==> config.mk <==
export PLATFORM = ihp-sg13g2
export DESIGN_NAME = prbs_test_sequencer
export DESIGN_NICKNAME = d
export VERILOG_FILES = /design/src/rtl/prbs_test_sequencer.sv
export SDC_FILE = /design/constraint.sdc
export NUM_CORES = 1
export LEC_CHECK = 0
export ABC_AREA = 1
export BUFFER_PORTS_ARGS = -buffer_cell sg13g2_buf_4
export CORE_MARGIN = 22
export CORE_UTILIZATION = 61
export DETAILED_ROUTE_END_ITERATION = 8
export PLACE_DENSITY = 0.94
export SYNTH_ARGS = -nofsm -noshare
export SYNTH_HDL_FRONTEND = slang
export SYNTH_SLANG_ARGS = --single-unit
==> constraint.sdc <==
create_clock -name CLK -period 3.6 [get_ports CLK]
set_input_delay 0.54 -clock CLK [delete_from_list [all_inputs] [get_ports CLK]]
set_output_delay 0.54 -clock CLK [all_outputs]
set_load 0.005 [all_outputs]
==> src/rtl/prbs_test_sequencer.sv <==
// rtl/prbs_test_sequencer.sv - PRBS run sequencer: loads word/count, scores pass/timeout per run
// Optional seed rotation between runs: PRBS_SEQ_SEED_ROTATE_EN
module prbs_test_sequencer #(
    parameter int data_width       = 32,
    parameter int Repetitive_width = 8,
    parameter int RUNS_W           = 8,
    parameter int TIMEOUT          = 256
) (
    input  logic                        CLK,
    input  logic                        RST,
    input  logic                        start,
    input  logic                        abort,
    input  logic [data_width-1:0]       cfg_word,
    input  logic [Repetitive_width-1:0] cfg_n,
    input  logic [RUNS_W-1:0]           cfg_runs,
    input  logic                        pattern_correct,
    output logic [data_width-1:0]       IN,
    output logic [Repetitive_width-1:0] N,
    output logic                        Valid,
    output logic                        busy,
    output logic                        done,
    output logic [RUNS_W-1:0]           pass_cnt,
    output logic [RUNS_W-1:0]           fail_cnt
);

    localparam int TW = $clog2(TIMEOUT);
    localparam logic [TW-1:0] T_LAST = TW'(TIMEOUT - 1);

    typedef enum logic [2:0] {S_IDLE, S_LOAD, S_WAIT, S_NEXT, S_DONE} state_t;

    state_t                        state, state_n;
    logic [data_width-1:0]         word_q, word_n;
    logic [Repetitive_width-1:0]   n_q, n_n;
    logic [RUNS_W-1:0]             runs_q, runs_n;
    logic [RUNS_W-1:0]             run_cnt, run_n;
    logic [TW-1:0]                 timer, timer_n;
    logic                          pc_prev;
    logic                          pc_rise;
    logic [RUNS_W-1:0]             pass_n, fail_n;
    logic [data_width-1:0]         in_n;
    logic [Repetitive_width-1:0]   n_out_n;

    assign pc_rise = pattern_correct & ~pc_prev;

    always_comb begin
        state_n = state;
        word_n  = word_q;
        n_n     = n_q;
        runs_n  = runs_q;
        run_n   = run_cnt;
        timer_n = timer;
        pass_n  = pass_cnt;
        fail_n  = fail_cnt;
        case (state)
            S_IDLE: begin
                if (start) begin
                    word_n  = cfg_word;
                    n_n     = cfg_n;
                    runs_n  = cfg_runs;
                    run_n   = '0;
                    pass_n  = '0;
                    fail_n  = '0;
                    state_n = (cfg_runs == '0) ? S_DONE : S_LOAD;
                end
            end
            S_LOAD: begin
                timer_n = '0;
                state_n = S_WAIT;
            end
            S_WAIT: begin
                // A pass wins over a timeout landing in the same cycle
                if (pc_rise) begin
                    pass_n  = (&pass_cnt) ? pass_cnt : pass_cnt + RUNS_W'(1);
                    state_n = S_NEXT;
                end else if (timer == T_LAST) begin
                    fail_n  = (&fail_cnt) ? fail_cnt : fail_cnt + RUNS_W'(1);
                    state_n = S_NEXT;
                end else begin
                    timer_n = timer + TW'(1);
                end
            end
            S_NEXT: begin
                if (run_cnt == runs_q - RUNS_W'(1)) begin
                    state_n = S_DONE;
                end else begin
                    run_n   = run_cnt + RUNS_W'(1);
`ifdef PRBS_SEQ_SEED_ROTATE_EN
                    word_n  = {word_q[data_width-2:0], word_q[data_width-1]};
`endif
                    state_n = S_LOAD;
                end
            end
            S_DONE:  state_n = S_IDLE;
            default: state_n = S_IDLE;
        endcase
        if (abort && (state != S_IDLE)) begin
            state_n = S_IDLE;
            pass_n  = pass_cnt;
            fail_n  = fail_cnt;
        end
        // Outputs are registered from the next state so they line up with it
        in_n    = IN;
        n_out_n = N;
        if (state_n == S_LOAD) begin
            in_n    = word_n;
            n_out_n = n_n;
        end
    end

    always_ff @(posedge CLK) begin
        if (!RST) begin
            state    <= S_IDLE;
            word_q   <= '0;
            n_q      <= '0;
            runs_q   <= '0;
            run_cnt  <= '0;
            timer    <= '0;
            pc_prev  <= 1'b0;
            IN       <= '0;
            N        <= '0;
            Valid    <= 1'b0;
            busy     <= 1'b0;
            done     <= 1'b0;
            pass_cnt <= '0;
            fail_cnt <= '0;
        end else begin
            state    <= state_n;
            word_q   <= word_n;
            n_q      <= n_n;
            runs_q   <= runs_n;
            run_cnt  <= run_n;
            timer    <= timer_n;
            pc_prev  <= pattern_correct;
            IN       <= in_n;
            N        <= n_out_n;
            Valid    <= (state_n == S_LOAD);
            busy     <= (state_n != S_IDLE);
            done     <= (state_n == S_DONE);
            pass_cnt <= pass_n;
            fail_cnt <= fail_n;
        end
    end

endmodule

* After elaboration in Yosys (flattened, before gate mapping)
Index checks and enable logic that the tools add are counted.
Storage, ports and cells: bits of input ports 53, flip-flop bits (word level) 127, output and inout bits 59, logic and storage cells 76
Operators by class: muxes and demuxes 24, reductions and logical operators 15, eq/ne operators 15, add/sub/neg operators 5, bitwise operators 3
Operators with widths (count):
- 8-bit two-way mux | 11
- 32-bit two-way mux | 2
- 8-bit case mux with 2 select lines | 4
- 8-bit by 1-bit adder with 8-bit output (second input constant) | 4
- 3-bit two-way mux | 6
- 2-bit != test (second input constant) | 8
- 8-bit AND reduction | 2
- 3-bit case mux with 4 select lines | 1
- 8-bit equality test | 1
- 8-bit equality test (second input constant) | 1
- 8-bit logical NOT | 1
- 8-bit by 1-bit subtractor with 8-bit output (second input constant) | 1
- 3-bit by 1-bit equality test with 1-bit output (second input constant) | 2
- 3-bit by 2-bit equality test with 1-bit output (second input constant) | 2
- 3-bit AND reduction | 2
- 6-bit AND reduction | 1
- 2-bit nonzero test | 3
- 3-bit nonzero test | 2
- 5-bit AND reduction | 1
- 3-bit equality test (second input constant) | 1
- 3-bit logical NOT | 1
- 1-bit inverter | 2
- 2-bit AND reduction | 1
- 1-bit bitwise AND | 1
- 1-bit logical AND | 1

* Longest topological paths before layout
Gate-level depths: netlist of run 1.
word-level depth 6, gate-level depth with buffers 17, mapped depth without buffers 15

* Worst setup path before layout of run 1
OpenSTA, ideal clock, no wires.
kind input to register, start input port cfg_runs[6], end register IN[0], arrival time 1.403 ns, setup slack 2.079 ns, setup time 0.118 ns, stages 11, path buffers 2, data required time 3.482 ns, cells stage by stage inv_1 nand4_1 nor4_1 nor2_1 a21oi_1 nand2_2 buf_8 nand2_2 buf_8 nand2b_2 nor2b_1
Between the ends: cells in the longest elaborated chain, start to end 6
Ends and longest elaborated chain:
- from (decl) | RTL line 15 | input logic [RUNS_W-1:0] cfg_runs,
- 8-bit logical NOT | RTL line 63 | state_n = (cfg_runs == '0) ? S_DONE : S_LOAD;
- 3-bit two-way mux | RTL line 63
- 3-bit two-way mux | RTL line 56 | if (start) begin
- 3-bit case mux with 4 select lines | RTL line 54 | case (state)
- 3-bit two-way mux | RTL line 96 | if (abort && (state != S_IDLE)) begin
- 3-bit by 1-bit equality test with 1-bit output | RTL line 104 | if (state_n == S_LOAD) begin
- to (signal assigned) | RTL line 134 | IN <= in_n;
- to (decl) | RTL line 17 | output logic [data_width-1:0] IN,
No other way between the ends. A chain may end at the register's enable or synchronous reset.

* Final worst setup path of run 1
start register runs_q[1], end register IN[12]
Between the ends: cells in the longest elaborated chain, start to end 6
Ends and longest elaborated chain:
- from (decl) | RTL line 34 | logic [RUNS_W-1:0] runs_q, runs_n;
- from (signal assigned) | RTL line 130 | runs_q <= runs_n;
- 8-bit by 1-bit subtractor with 8-bit output | RTL line 83 | if (run_cnt == runs_q - RUNS_W'(1)) begin
- 8-bit equality test | RTL line 83
- 3-bit two-way mux | RTL line 83
- 3-bit case mux with 4 select lines | RTL line 54
- 3-bit two-way mux | RTL line 96
- 3-bit by 1-bit equality test with 1-bit output | RTL line 104
No other way between the ends.

==> results of run 1 <==
==> critical path, cell delays in order (launching register included) <==
cell,delay (ns)
dfrbpq_1,0.22
nor2_2,0.10
nand3_1,0.20
nor2_2,0.09
nand3b_1,0.12
nand2_1,0.06
nor2_1,0.04
nor2_1,0.09
nand2_2,0.12
nand2_2,0.07
nand2_2,0.06
nand2_2,0.11
buf_1,0.24
buf_1,0.26
nand2b_1,0.11
nor2b_1,0.08
==> flip-flops by register name, summed over array words and instances (netlist names) <==
name,cells
IN,32
N,8
Valid,1
busy,1
done,1
fail_cnt,8
n_q,8
pass_cnt,8
pc_prev,1
run_cnt,8
runs_q,8
state,2
timer,8
word_q,32
==> cell families (layout without fill, tap and decap cells) <==
family	count (synthesis)	after routing
XOR/XNOR	5	5
flip-flops	126	126
AO/OA/AOI/OAI	107	107
buffers and inverters	98	273
AND/OR/NAND/NOR	392	392
other	1	126
==> worst paths after layout <==
kind / slack [ns] / from / end / cells past startpoint
setup / recovery: 1.51 / runs_q[1] / IN[12] / 15
hold / removal: 0.27 / pattern_correct / pc_prev / 3
setup reg to reg: 1.51 / runs_q[1] / IN[12] / 15
hold reg to reg: 0.31 / timer[3] / timer[3] / 2
==> layer usage <==
layer / vias up / global-route usage, % / routed length (um)
Metal1: 2908 / - / -
Metal2: 2374 / 24.4 / 12400
Metal3: 151 / 13.5 / 9050
Metal4: 2 / 0.219 / 806
Metal5: - / 0 / 11
==> cell type report <==
type	count	area share [%]
Timing Repair Buffer	162	13.4
Inverter	60	2.21
Sequential cell	126	41.7
Clock inverter	2	0.0736
Clock buffer	49	5.79
Tie cell	126	6.18
Multi-Input combinational cell	504	30.6
==> synthesized netlist by cell type (all sizes together) (5+ instances only) <==
library cell | n | area [um^2]
a21oi | 47 | 432
buf | 38 | 374
dfrbpq | 126 | 6170
inv | 60 | 327
nand2 | 106 | 784
nand2b | 81 | 947
nand3 | 51 | 463
nand4 | 5 | 54.4
nor2 | 78 | 573
nor2b | 49 | 445
nor3 | 17 | 154
o21ai | 60 | 544
==> through the flow <==
stage	setup WS [ns]	power, W
floorplan	2.08	0.00236
global placement	1.46	0.00251
detailed placement	1.38	0.00252
CTS	1.51	0.00358
global route	1.31	0.00370
finish	1.51	0.00357
==> report_power, final <==
group	switching, W	internal, W
Combinational	0.000218	0.000229
Sequential	0.0000349	0.00203
Clock	0.000399	0.000660
==> impl_metrics.env, run 1 <==
export IMPL_layout_common_cells="144 x buf_4, 126 x dfrbpq_1, 126 x tiehi, 102 x nand2_1, 76 x nor2_1"
export IMPL_grt_use_total_pct=9.18
export IMPL_synthCells=729
export IMPL_cts_hold_buffers=0
export IMPL_grt_pass1_vias=5411
export IMPL_synth_avg_cell_area_um2=15.7
export IMPL_cts_tree="done"
export IMPL_synthFlopType="dfrbpq_1"
export IMPL_cap_violations=0
export IMPL_holdWs_ns=0.267
export IMPL_run_status="complete, but fails checks"
export IMPL_grt_max_degree=17
export IMPL_drc=0
export IMPL_core_um2=18600
export IMPL_rows=36
export IMPL_synth_comb_area_leader="simple AND/OR/NAND/NOR gates"
export IMPL_drv_slew=0
export IMPL_io_pins=112
export IMPL_htreeDepth=5
export IMPL_hpwl_um=16900
export IMPL_crit_required_ns=3.91
export IMPL_vias=5435
export IMPL_antenna_found_initial=0
export IMPL_drive_gt1_share_pct=20.0
export IMPL_placedInstanceArea_um2=13900
export IMPL_final_cell_area_um2=14800
export IMPL_die_h_um=181
export IMPL_synthXorXnorAreaFrac_pct=0.636
export IMPL_setup_violations=0
export IMPL_skew_ns=0.00951
export IMPL_synth_seq_area_share_pct=54.1
export IMPL_ir_worst_vdd_v=0.00304
export IMPL_grt_overflow=0
export IMPL_cp_end_kind="register"
export IMPL_multi_input_area_um2=4530
export IMPL_slew_headroom_pct=88.7
export IMPL_portBuffers=111
export IMPL_syn2layout_area_growth_pct=29.6
export IMPL_register_area_um2=6170
export IMPL_grt_pass1_wl_um=34900
export IMPL_cts_root_buf="buf_4"
export IMPL_tightest_slew_ns=0.284
export IMPL_cts_made_buffers=49
export IMPL_wire_per_inst_um=21.6
export IMPL_dieArea_um2=32700
export IMPL_final_common_cell="buf_4"
export IMPL_fill_cells=742
export IMPL_finalHoldViolCount=0
export IMPL_syn_area_um2=11400
export IMPL_initial_core_util_pct=61.5
export IMPL_taps=0
export IMPL_timing_fmax_mhz=479
export IMPL_gp_congestion=0.529
export IMPL_clock_path_buffers=3
export IMPL_drtIter0Drc=286
export IMPL_drv_fanout=1
export IMPL_crit_type="register to register"
export IMPL_routed_wl_um=22200
export IMPL_ant_nets=0
export IMPL_die_w_um=181
export IMPL_violations="max-fanout violations"
export IMPL_leakagePower_nw=344
export IMPL_crit_path_start_kind="register"
export IMPL_final_cells=1029
export IMPL_tns_ns=0
export IMPL_fin_util_pct=79.7
export IMPL_synth_warnings=1
export IMPL_cts_setup_buffers=0
export IMPL_diodes=0
export IMPL_first_pass_iters=4
export IMPL_dp_cells=978
export IMPL_ys_ff_latch=126
export IMPL_finalNetCount=1082
export IMPL_synth_area_mux_share_pct=0
export IMPL_ys_types=25
export IMPL_clock_latency_ns=0.43
export IMPL_path_clk_slew_ns=0.04
export IMPL_worstHoldPathType="input port to register"
export IMPL_p_per_area_nw_per_um2=241
export IMPL_rsz0062_at_grt="false"
export IMPL_crit_fanout=8
export IMPL_viasPerCell=5.28
export IMPL_synth_compound_area_share_pct=8.55
export IMPL_fin_crit_ns=2.09
export IMPL_cts_resized=0
export IMPL_cp_arrival_ns=2.40
export IMPL_min_period_over_period_pct=58.0
export IMPL_cts_num_sinks=126
export IMPL_yosys_area_share_simple_pct=30.5
Power figures use the tool's default switching activity.
==> run 2, diff against run 1 <==
--- a/config.mk
+++ b/config.mk
@@ -8,9 +8,9 @@
 export ABC_AREA = 1
 export BUFFER_PORTS_ARGS = -buffer_cell sg13g2_buf_4
 export CORE_MARGIN = 22
-export CORE_UTILIZATION = 61
+export CORE_UTILIZATION = 57
 export DETAILED_ROUTE_END_ITERATION = 8
-export PLACE_DENSITY = 0.94
+export PLACE_DENSITY = 0.89
 export SYNTH_ARGS = -nofsm -noshare
 export SYNTH_HDL_FRONTEND = slang
 export SYNTH_SLANG_ARGS = --single-unit
==> constraint.sdc (replaced) <==
create_clock -name CLK -period 2.1 [get_ports CLK]
set_input_delay 0.315 -clock CLK [delete_from_list [all_inputs] [get_ports CLK]]
set_output_delay 0.315 -clock CLK [all_outputs]
set_load 0.005 [all_outputs]
==> run 2 against run 1 <==
First-iteration DRC count is 24% higher. Largest power group unchanged. The flow still finishes with violations (max-fanout violations). Maximum frequency is 13% higher. Via count is 3.6% higher. Clock power grew to 3.0 times the previous value. Global-route usage is 0.41 points higher. Sequential cell count stayed put. Core utilization is 1.1 points lower. Critical endpoint is now N[4].
==> impl_metrics.env, run 2 (synthesis gave the netlist of run 1 again) <==
export IMPL_drv_fanout=1
export IMPL_drc=0
export IMPL_taps=0
export IMPL_p_seq_share_pct=47.1
export IMPL_die_h_um=185
export IMPL_clock_latency_ns=0.37
export IMPL_metal2_length_um=13400
export IMPL_dr_wl_metal4_um=779
export IMPL_diodes=0
export IMPL_first_pass_iters=5
export IMPL_routed_wl_um=24100
export IMPL_ir_worst_vdd_v=0.00528
export IMPL_tns_ns=0
export IMPL_run_status="complete, but fails checks"
export IMPL_finalNetCount=1087
export IMPL_violations="max-fanout violations"
export IMPL_htreeDepth=5
export IMPL_cts_resized=0
export IMPL_crit_required_ns=2.32
export IMPL_cts_hold_buffers=0
export IMPL_rsz0062_at_grt="false"
export IMPL_fill_cells=770
export IMPL_grt_max_degree=17
export IMPL_intPower_w=0.00615
export IMPL_vias=5633
export IMPL_cts_root_buf="buf_8"
export IMPL_drive_gt1_share_pct=20.7
export IMPL_register_area_um2=6170
export IMPL_p_sw_w=0.00139
export IMPL_slowest_delay_ns=0.21
export IMPL_final_cell_area_um2=15500
export IMPL_crit_fanout=8
export IMPL_multi_input_area_um2=4530
export IMPL_crit_type="register to register"
export IMPL_ant_nets=0
export IMPL_design_power_total_w=0.00754
export IMPL_p_per_area_nw_per_um2=486
export IMPL_path_clk_slew_ns=0.02
export IMPL_drv_slew=0
export IMPL_antenna_found_initial=0
export IMPL_grt_overflow=0
export IMPL_clock_path_buffers=3
export IMPL_rows=37
export IMPL_min_period_over_period_pct=88.3
export IMPL_leakagePower_nw=397
export IMPL_critPathBufInv=3
export IMPL_drtIter0Drc=354
export IMPL_hpwl_um=16900
export IMPL_grt_pass1_wl_um=37800
export IMPL_final_cells=1034
export IMPL_reg_top3="IN x32, word_q x32"
export IMPL_crit_path_start_kind="register"
export IMPL_worstHoldPathType="input port to register"
export IMPL_highest_layer="Metal4"
export IMPL_skew_ns=0.0126
export IMPL_viasPerCell=5.45
export IMPL_core_um2=19700
export IMPL_cp_common_cell="nand2_2"
export IMPL_power_frac_clock_pct=42.3
export IMPL_initial_core_util_pct=57.8
export IMPL_cap_violations=0
export IMPL_fin_util_pct=78.6
export IMPL_portBuffers=111
export IMPL_dieArea_um2=34400
export IMPL_pwr_share_comb_pct=10.6
export IMPL_cp_top_family="simple AND/OR/NAND/NOR gates"
export IMPL_fin_crit_ns=1.85
export IMPL_cts_tree="done"
export IMPL_grt_pass1_vias=5696
export IMPL_syn2layout_area_growth_pct=36.0
export IMPL_wire_per_inst_um=23.3
export IMPL_timing_fmax_mhz=539
export IMPL_io_pins=112
export IMPL_tightest_slew_ns=0.374
export IMPL_gp_congestion=0.525
export IMPL_cts_made_buffers=49
export IMPL_cp_arrival_ns=2.07
export IMPL_finalHoldViolCount=0
export IMPL_placedInstanceArea_um2=14000
export IMPL_grt_use_total_pct=9.60
export IMPL_worstPathCellList="nor2_2 > nand3_1 > buf_4 > nor2_2 > nand3b_1 > nand2_1 > nor2_1 > nor2_1 > nand2_2 > nand2_2 > nand2_2 > buf_1 > buf_1 > nand3_1 > nand2_1 > nor2b_1"
export IMPL_setup_violations=0
export IMPL_sw_frac_of_total_pct=18.4
export IMPL_layout_common_cells="126 x dfrbpq_1, 126 x tiehi, 113 x buf_4, 102 x nand2_1, 76 x nor2_1"
export IMPL_slowest_stage="dfrbpq_1"
export IMPL_metal3_length_um=9870
export IMPL_slew_headroom_pct=85.1
export IMPL_die_w_um=185
export IMPL_cp_end_kind="register"
export IMPL_cts_num_sinks=126
export IMPL_dp_cells=982
## run 2: power by group through the flow
stage                     registers, W  logic (W)  clock network, W
after detailed placement       0.00358   0.000766                 0
after CTS                      0.00356   0.000789           0.00320
after floorplan                0.00355   0.000495                 0
after global placement         0.00357   0.000748                 0
after global routing           0.00357   0.000877           0.00332
final                          0.00355   0.000799           0.00319
## run 2: repair_timing
item / CTS / global route
endpoints found under the setup margin: 0 / 3
hold endpoints to repair: 0 / 0
setup buffers: 0 / 1
## run 2: final cells by class
class / count / area share (%)
Clock buffer: 49 / 9.69
Tie cell: 126 / 5.89
Timing Repair Buffer: 167 / 13.3
Multi-Input combinational cell: 504 / 29.2
Inverter: 60 / 2.10
Clock inverter: 2 / 0.0702
Sequential cell: 126 / 39.8
## run 2: per-stage QoR
stage / hold WS [ns] / worst slack (ns)
final: 0.112 / 0.245
after global routing: 0.0929 / 0.0348
after CTS: 0.100 / 0.231
after detailed placement: 0.291 / 0.339
after global placement: 0.279 / 0.378
after floorplan: 0.266 / 0.666
## run 2: metal layers
| layer | GRT usage (%) | up-vias |
|---|---|---|
| Metal1 | - | 2914 |
| Metal2 | 26.0 | 2555 |
| Metal3 | 13.8 | 164 |
| Metal4 | 0.0398 | 0 |
| Metal5 | 0 | - |
## run 2: path summary, 6_finish.rpt
check / from / depth (start not counted) / slack (ns) / end
hold / removal: pattern_correct / 3 / 0.11 / pc_prev
setup reg to reg: runs_q[1] / 16 / 0.25 / N[4]
setup / recovery: runs_q[1] / 16 / 0.25 / N[4]
hold reg to reg: run_cnt[5] / 2 / 0.29 / run_cnt[5]
## run 2: worst reg2reg max path: stages (launching register included)
cell and delay, ns:
dfrbpq_1 0.21, nor2_2 0.11, nand3_1 0.11, buf_4 0.10, nor2_2 0.06, nand3b_1 0.12
nand2_1 0.06, nor2_1 0.04, nor2_1 0.08, nand2_2 0.10, nand2_2 0.06, nand2_2 0.10
buf_1 0.15, buf_1 0.18, nand3_1 0.07, nand2_1 0.06, nor2b_1 0.10
==> run 3, diff against run 2 <==
--- a/config.mk
+++ b/config.mk
@@ -11,6 +11,7 @@
 export CORE_UTILIZATION = 57
 export DETAILED_ROUTE_END_ITERATION = 8
 export PLACE_DENSITY = 0.89
+export RECOVER_POWER = 50
 export SYNTH_ARGS = -nofsm -noshare
 export SYNTH_HDL_FRONTEND = slang
 export SYNTH_SLANG_ARGS = --single-unit
==> run 3 against run 2 <==
The run still ends with max-fanout violations unresolved. Sequential power about the same. Sequential share of layout area about the same. Non-clock buffer count unchanged. Largest cell class unchanged. Setup slack worse by 0.011 ns. Highest routed layer is now Metal5. Critical path type unchanged. Cell area about the same. Critical endpoint unchanged. Global-route usage unchanged.
==> impl_metrics.env, run 3 (synthesis gave the netlist of run 1 again) <==
export IMPL_drv_fanout=1
export IMPL_vias=5716
export IMPL_crit_required_ns=2.32
export IMPL_taps=0
export IMPL_cp_common_cell="nand2_2"
export IMPL_tns_ns=0
export IMPL_rsz0062_at_grt="false"
export IMPL_cts_num_sinks=126
export IMPL_cts_setup_buffers=0
export IMPL_syn2layout_area_growth_pct=35.9
export IMPL_cts_root_buf="buf_8"
export IMPL_drc=0
export IMPL_leakagePower_nw=387
export IMPL_pre_cts_slack_ns=0.339
export IMPL_cts_resized=0
export IMPL_worstHoldPathType="input port to register"
export IMPL_grt_pass1_vias=5696
export IMPL_top_usage_layer="Metal2"
export IMPL_hpwl_um=16900
export IMPL_worst_slack_ns=0.235
export IMPL_violations="max-fanout violations"
export IMPL_grtUsagemetal4_pct=0.0398
export IMPL_power_frac_clock_pct=42.4
export IMPL_wire_per_inst_um=23.4
export IMPL_drv_slew=0
export IMPL_gp_congestion=0.525
export IMPL_cts_made_buffers=49
export IMPL_timing_fmax_mhz=536
export IMPL_core_um2=19700
export IMPL_cts_hold_buffers=0
export IMPL_cts_tree="done"
export IMPL_cp_arrival_ns=2.08
export IMPL_die_h_um=185
export IMPL_routed_wl_um=24200
export IMPL_reg_top3="IN x32, word_q x32"
export IMPL_grt_pass1_wl_um=37800
export IMPL_placedInstanceArea_um2=14000
export IMPL_setup_violations=0
export IMPL_p_sw_w=0.00138
export IMPL_grt_util_metal3_pct=13.8
export IMPL_finalHoldViolCount=0
export IMPL_grt_max_degree=17
export IMPL_clock_latency_ns=0.37
export IMPL_htreeDepth=5
export IMPL_cap_violations=0
export IMPL_slew_headroom_pct=84.9
export IMPL_first_pass_iters=5
export IMPL_viasPerCell=5.53
export IMPL_intPower_w=0.00613
export IMPL_grt_overflow=0
export IMPL_run_status="complete, but fails checks"
export IMPL_diodes=0
export IMPL_initial_core_util_pct=57.8
export IMPL_worstPathCellList="nor2_2 > nand3_1 > buf_4 > nor2_2 > nand3b_1 > nand2_1 > nor2_1 > nor2_1 > nand2_2 > nand2_2 > nand2_2 > buf_1 > buf_1 > nand3_1 > nand2_1 > nor2b_1"
export IMPL_grt_use_total_pct=9.60
export IMPL_rows=37
export IMPL_sw_frac_of_total_pct=18.3
export IMPL_p_seq_share_pct=47.2
export IMPL_min_period_over_period_pct=88.8
export IMPL_ir_worst_vdd_v=0.00529
export IMPL_finalNetCount=1087
export IMPL_drtIter0Drc=300
export IMPL_cp_end_kind="register"
export IMPL_fin_crit_ns=1.87
export IMPL_crit_path_start_kind="register"
export IMPL_die_w_um=185
export IMPL_ant_nets=0
export IMPL_pwr_share_comb_pct=10.4
export IMPL_drive_gt1_share_pct=14.7
export IMPL_io_pins=112
export IMPL_final_cell_area_um2=15500
export IMPL_grtUsagemetal2_pct=26.0
export IMPL_skew_ns=0.0121
export IMPL_slowest_stage="dfrbpq_1"
export IMPL_dieArea_um2=34400
export IMPL_path_clk_slew_ns=0.02
export IMPL_slowest_delay_ns=0.21
export IMPL_crit_fanout=8
export IMPL_antenna_found_initial=0
export IMPL_clock_path_buffers=3
export IMPL_portBuffers=111
export IMPL_layout_common_cells="126 x dfrbpq_1, 126 x tiehi, 102 x nand2_1, 76 x nor2_1, 62 x inv_1"
export IMPL_p_per_area_nw_per_um2=484
export IMPL_tightest_slew_ns=0.378
export IMPL_crit_type="register to register"
run 3: path summary, 6_finish.rpt:
path	startpoint	end	slack, ns	cells past startpoint
max	runs_q[1]	N[4]	0.23	16
min	pattern_correct	pc_prev	0.11	3
max reg2reg	runs_q[1]	N[4]	0.23	16
min reg2reg	run_cnt[5]	run_cnt[5]	0.29	2
run 3: metal layers:
layer   vias up  share of wire [%]  routed length [um]
Metal1     2914                  -                   -
Metal2     2612                 55               13400
Metal3      186                 41                9950
Metal4        4                3.7                 907
Metal5        -              0.017                   4
run 3: worst max-delay path: cells and delay by family, from the launching register on:
kind / cells / cell delay [ns]
DFF: 1 / 0.21
and+or+nand+nor: 13 / 1.07
buffers and inverters: 3 / 0.43
run 3: cell type report:
class | instances | area (um^2)
Clock buffer | 49 | 1500
Clock inverter | 2 | 10.9
Fill cell | 771 | 4230
Inverter | 60 | 327
Multi-Input combinational cell | 504 | 4530
Sequential cell | 126 | 6170
Tie cell | 126 | 914
Timing Repair Buffer | 167 | 2050
run 3: power by group through the flow:
stage | clock network, W | registers, W | logic, W
2_1_floorplan | 0 | 0.00355 | 0.000495
3_3_place_gp | 0 | 0.00357 | 0.000748
3_5_place_dp | 0 | 0.00358 | 0.000766
4_1_cts | 0.00320 | 0.00356 | 0.000789
5_1_grt | 0.00332 | 0.00356 | 0.000859
6_report | 0.00318 | 0.00354 | 0.000782
run 3: per-stage QoR:
step,total power [W],hold WS [ns],util (%),std cells
4_1_cts,0.00754,0.100,78.5,1033
5_1_grt,0.00774,0.0929,78.6,1034
3_3_place_gp,0.00432,0.279,70.9,982
3_5_place_dp,0.00434,0.291,70.9,982
6_report,0.00751,0.111,78.6,1034
2_1_floorplan,0.00405,0.266,-,854
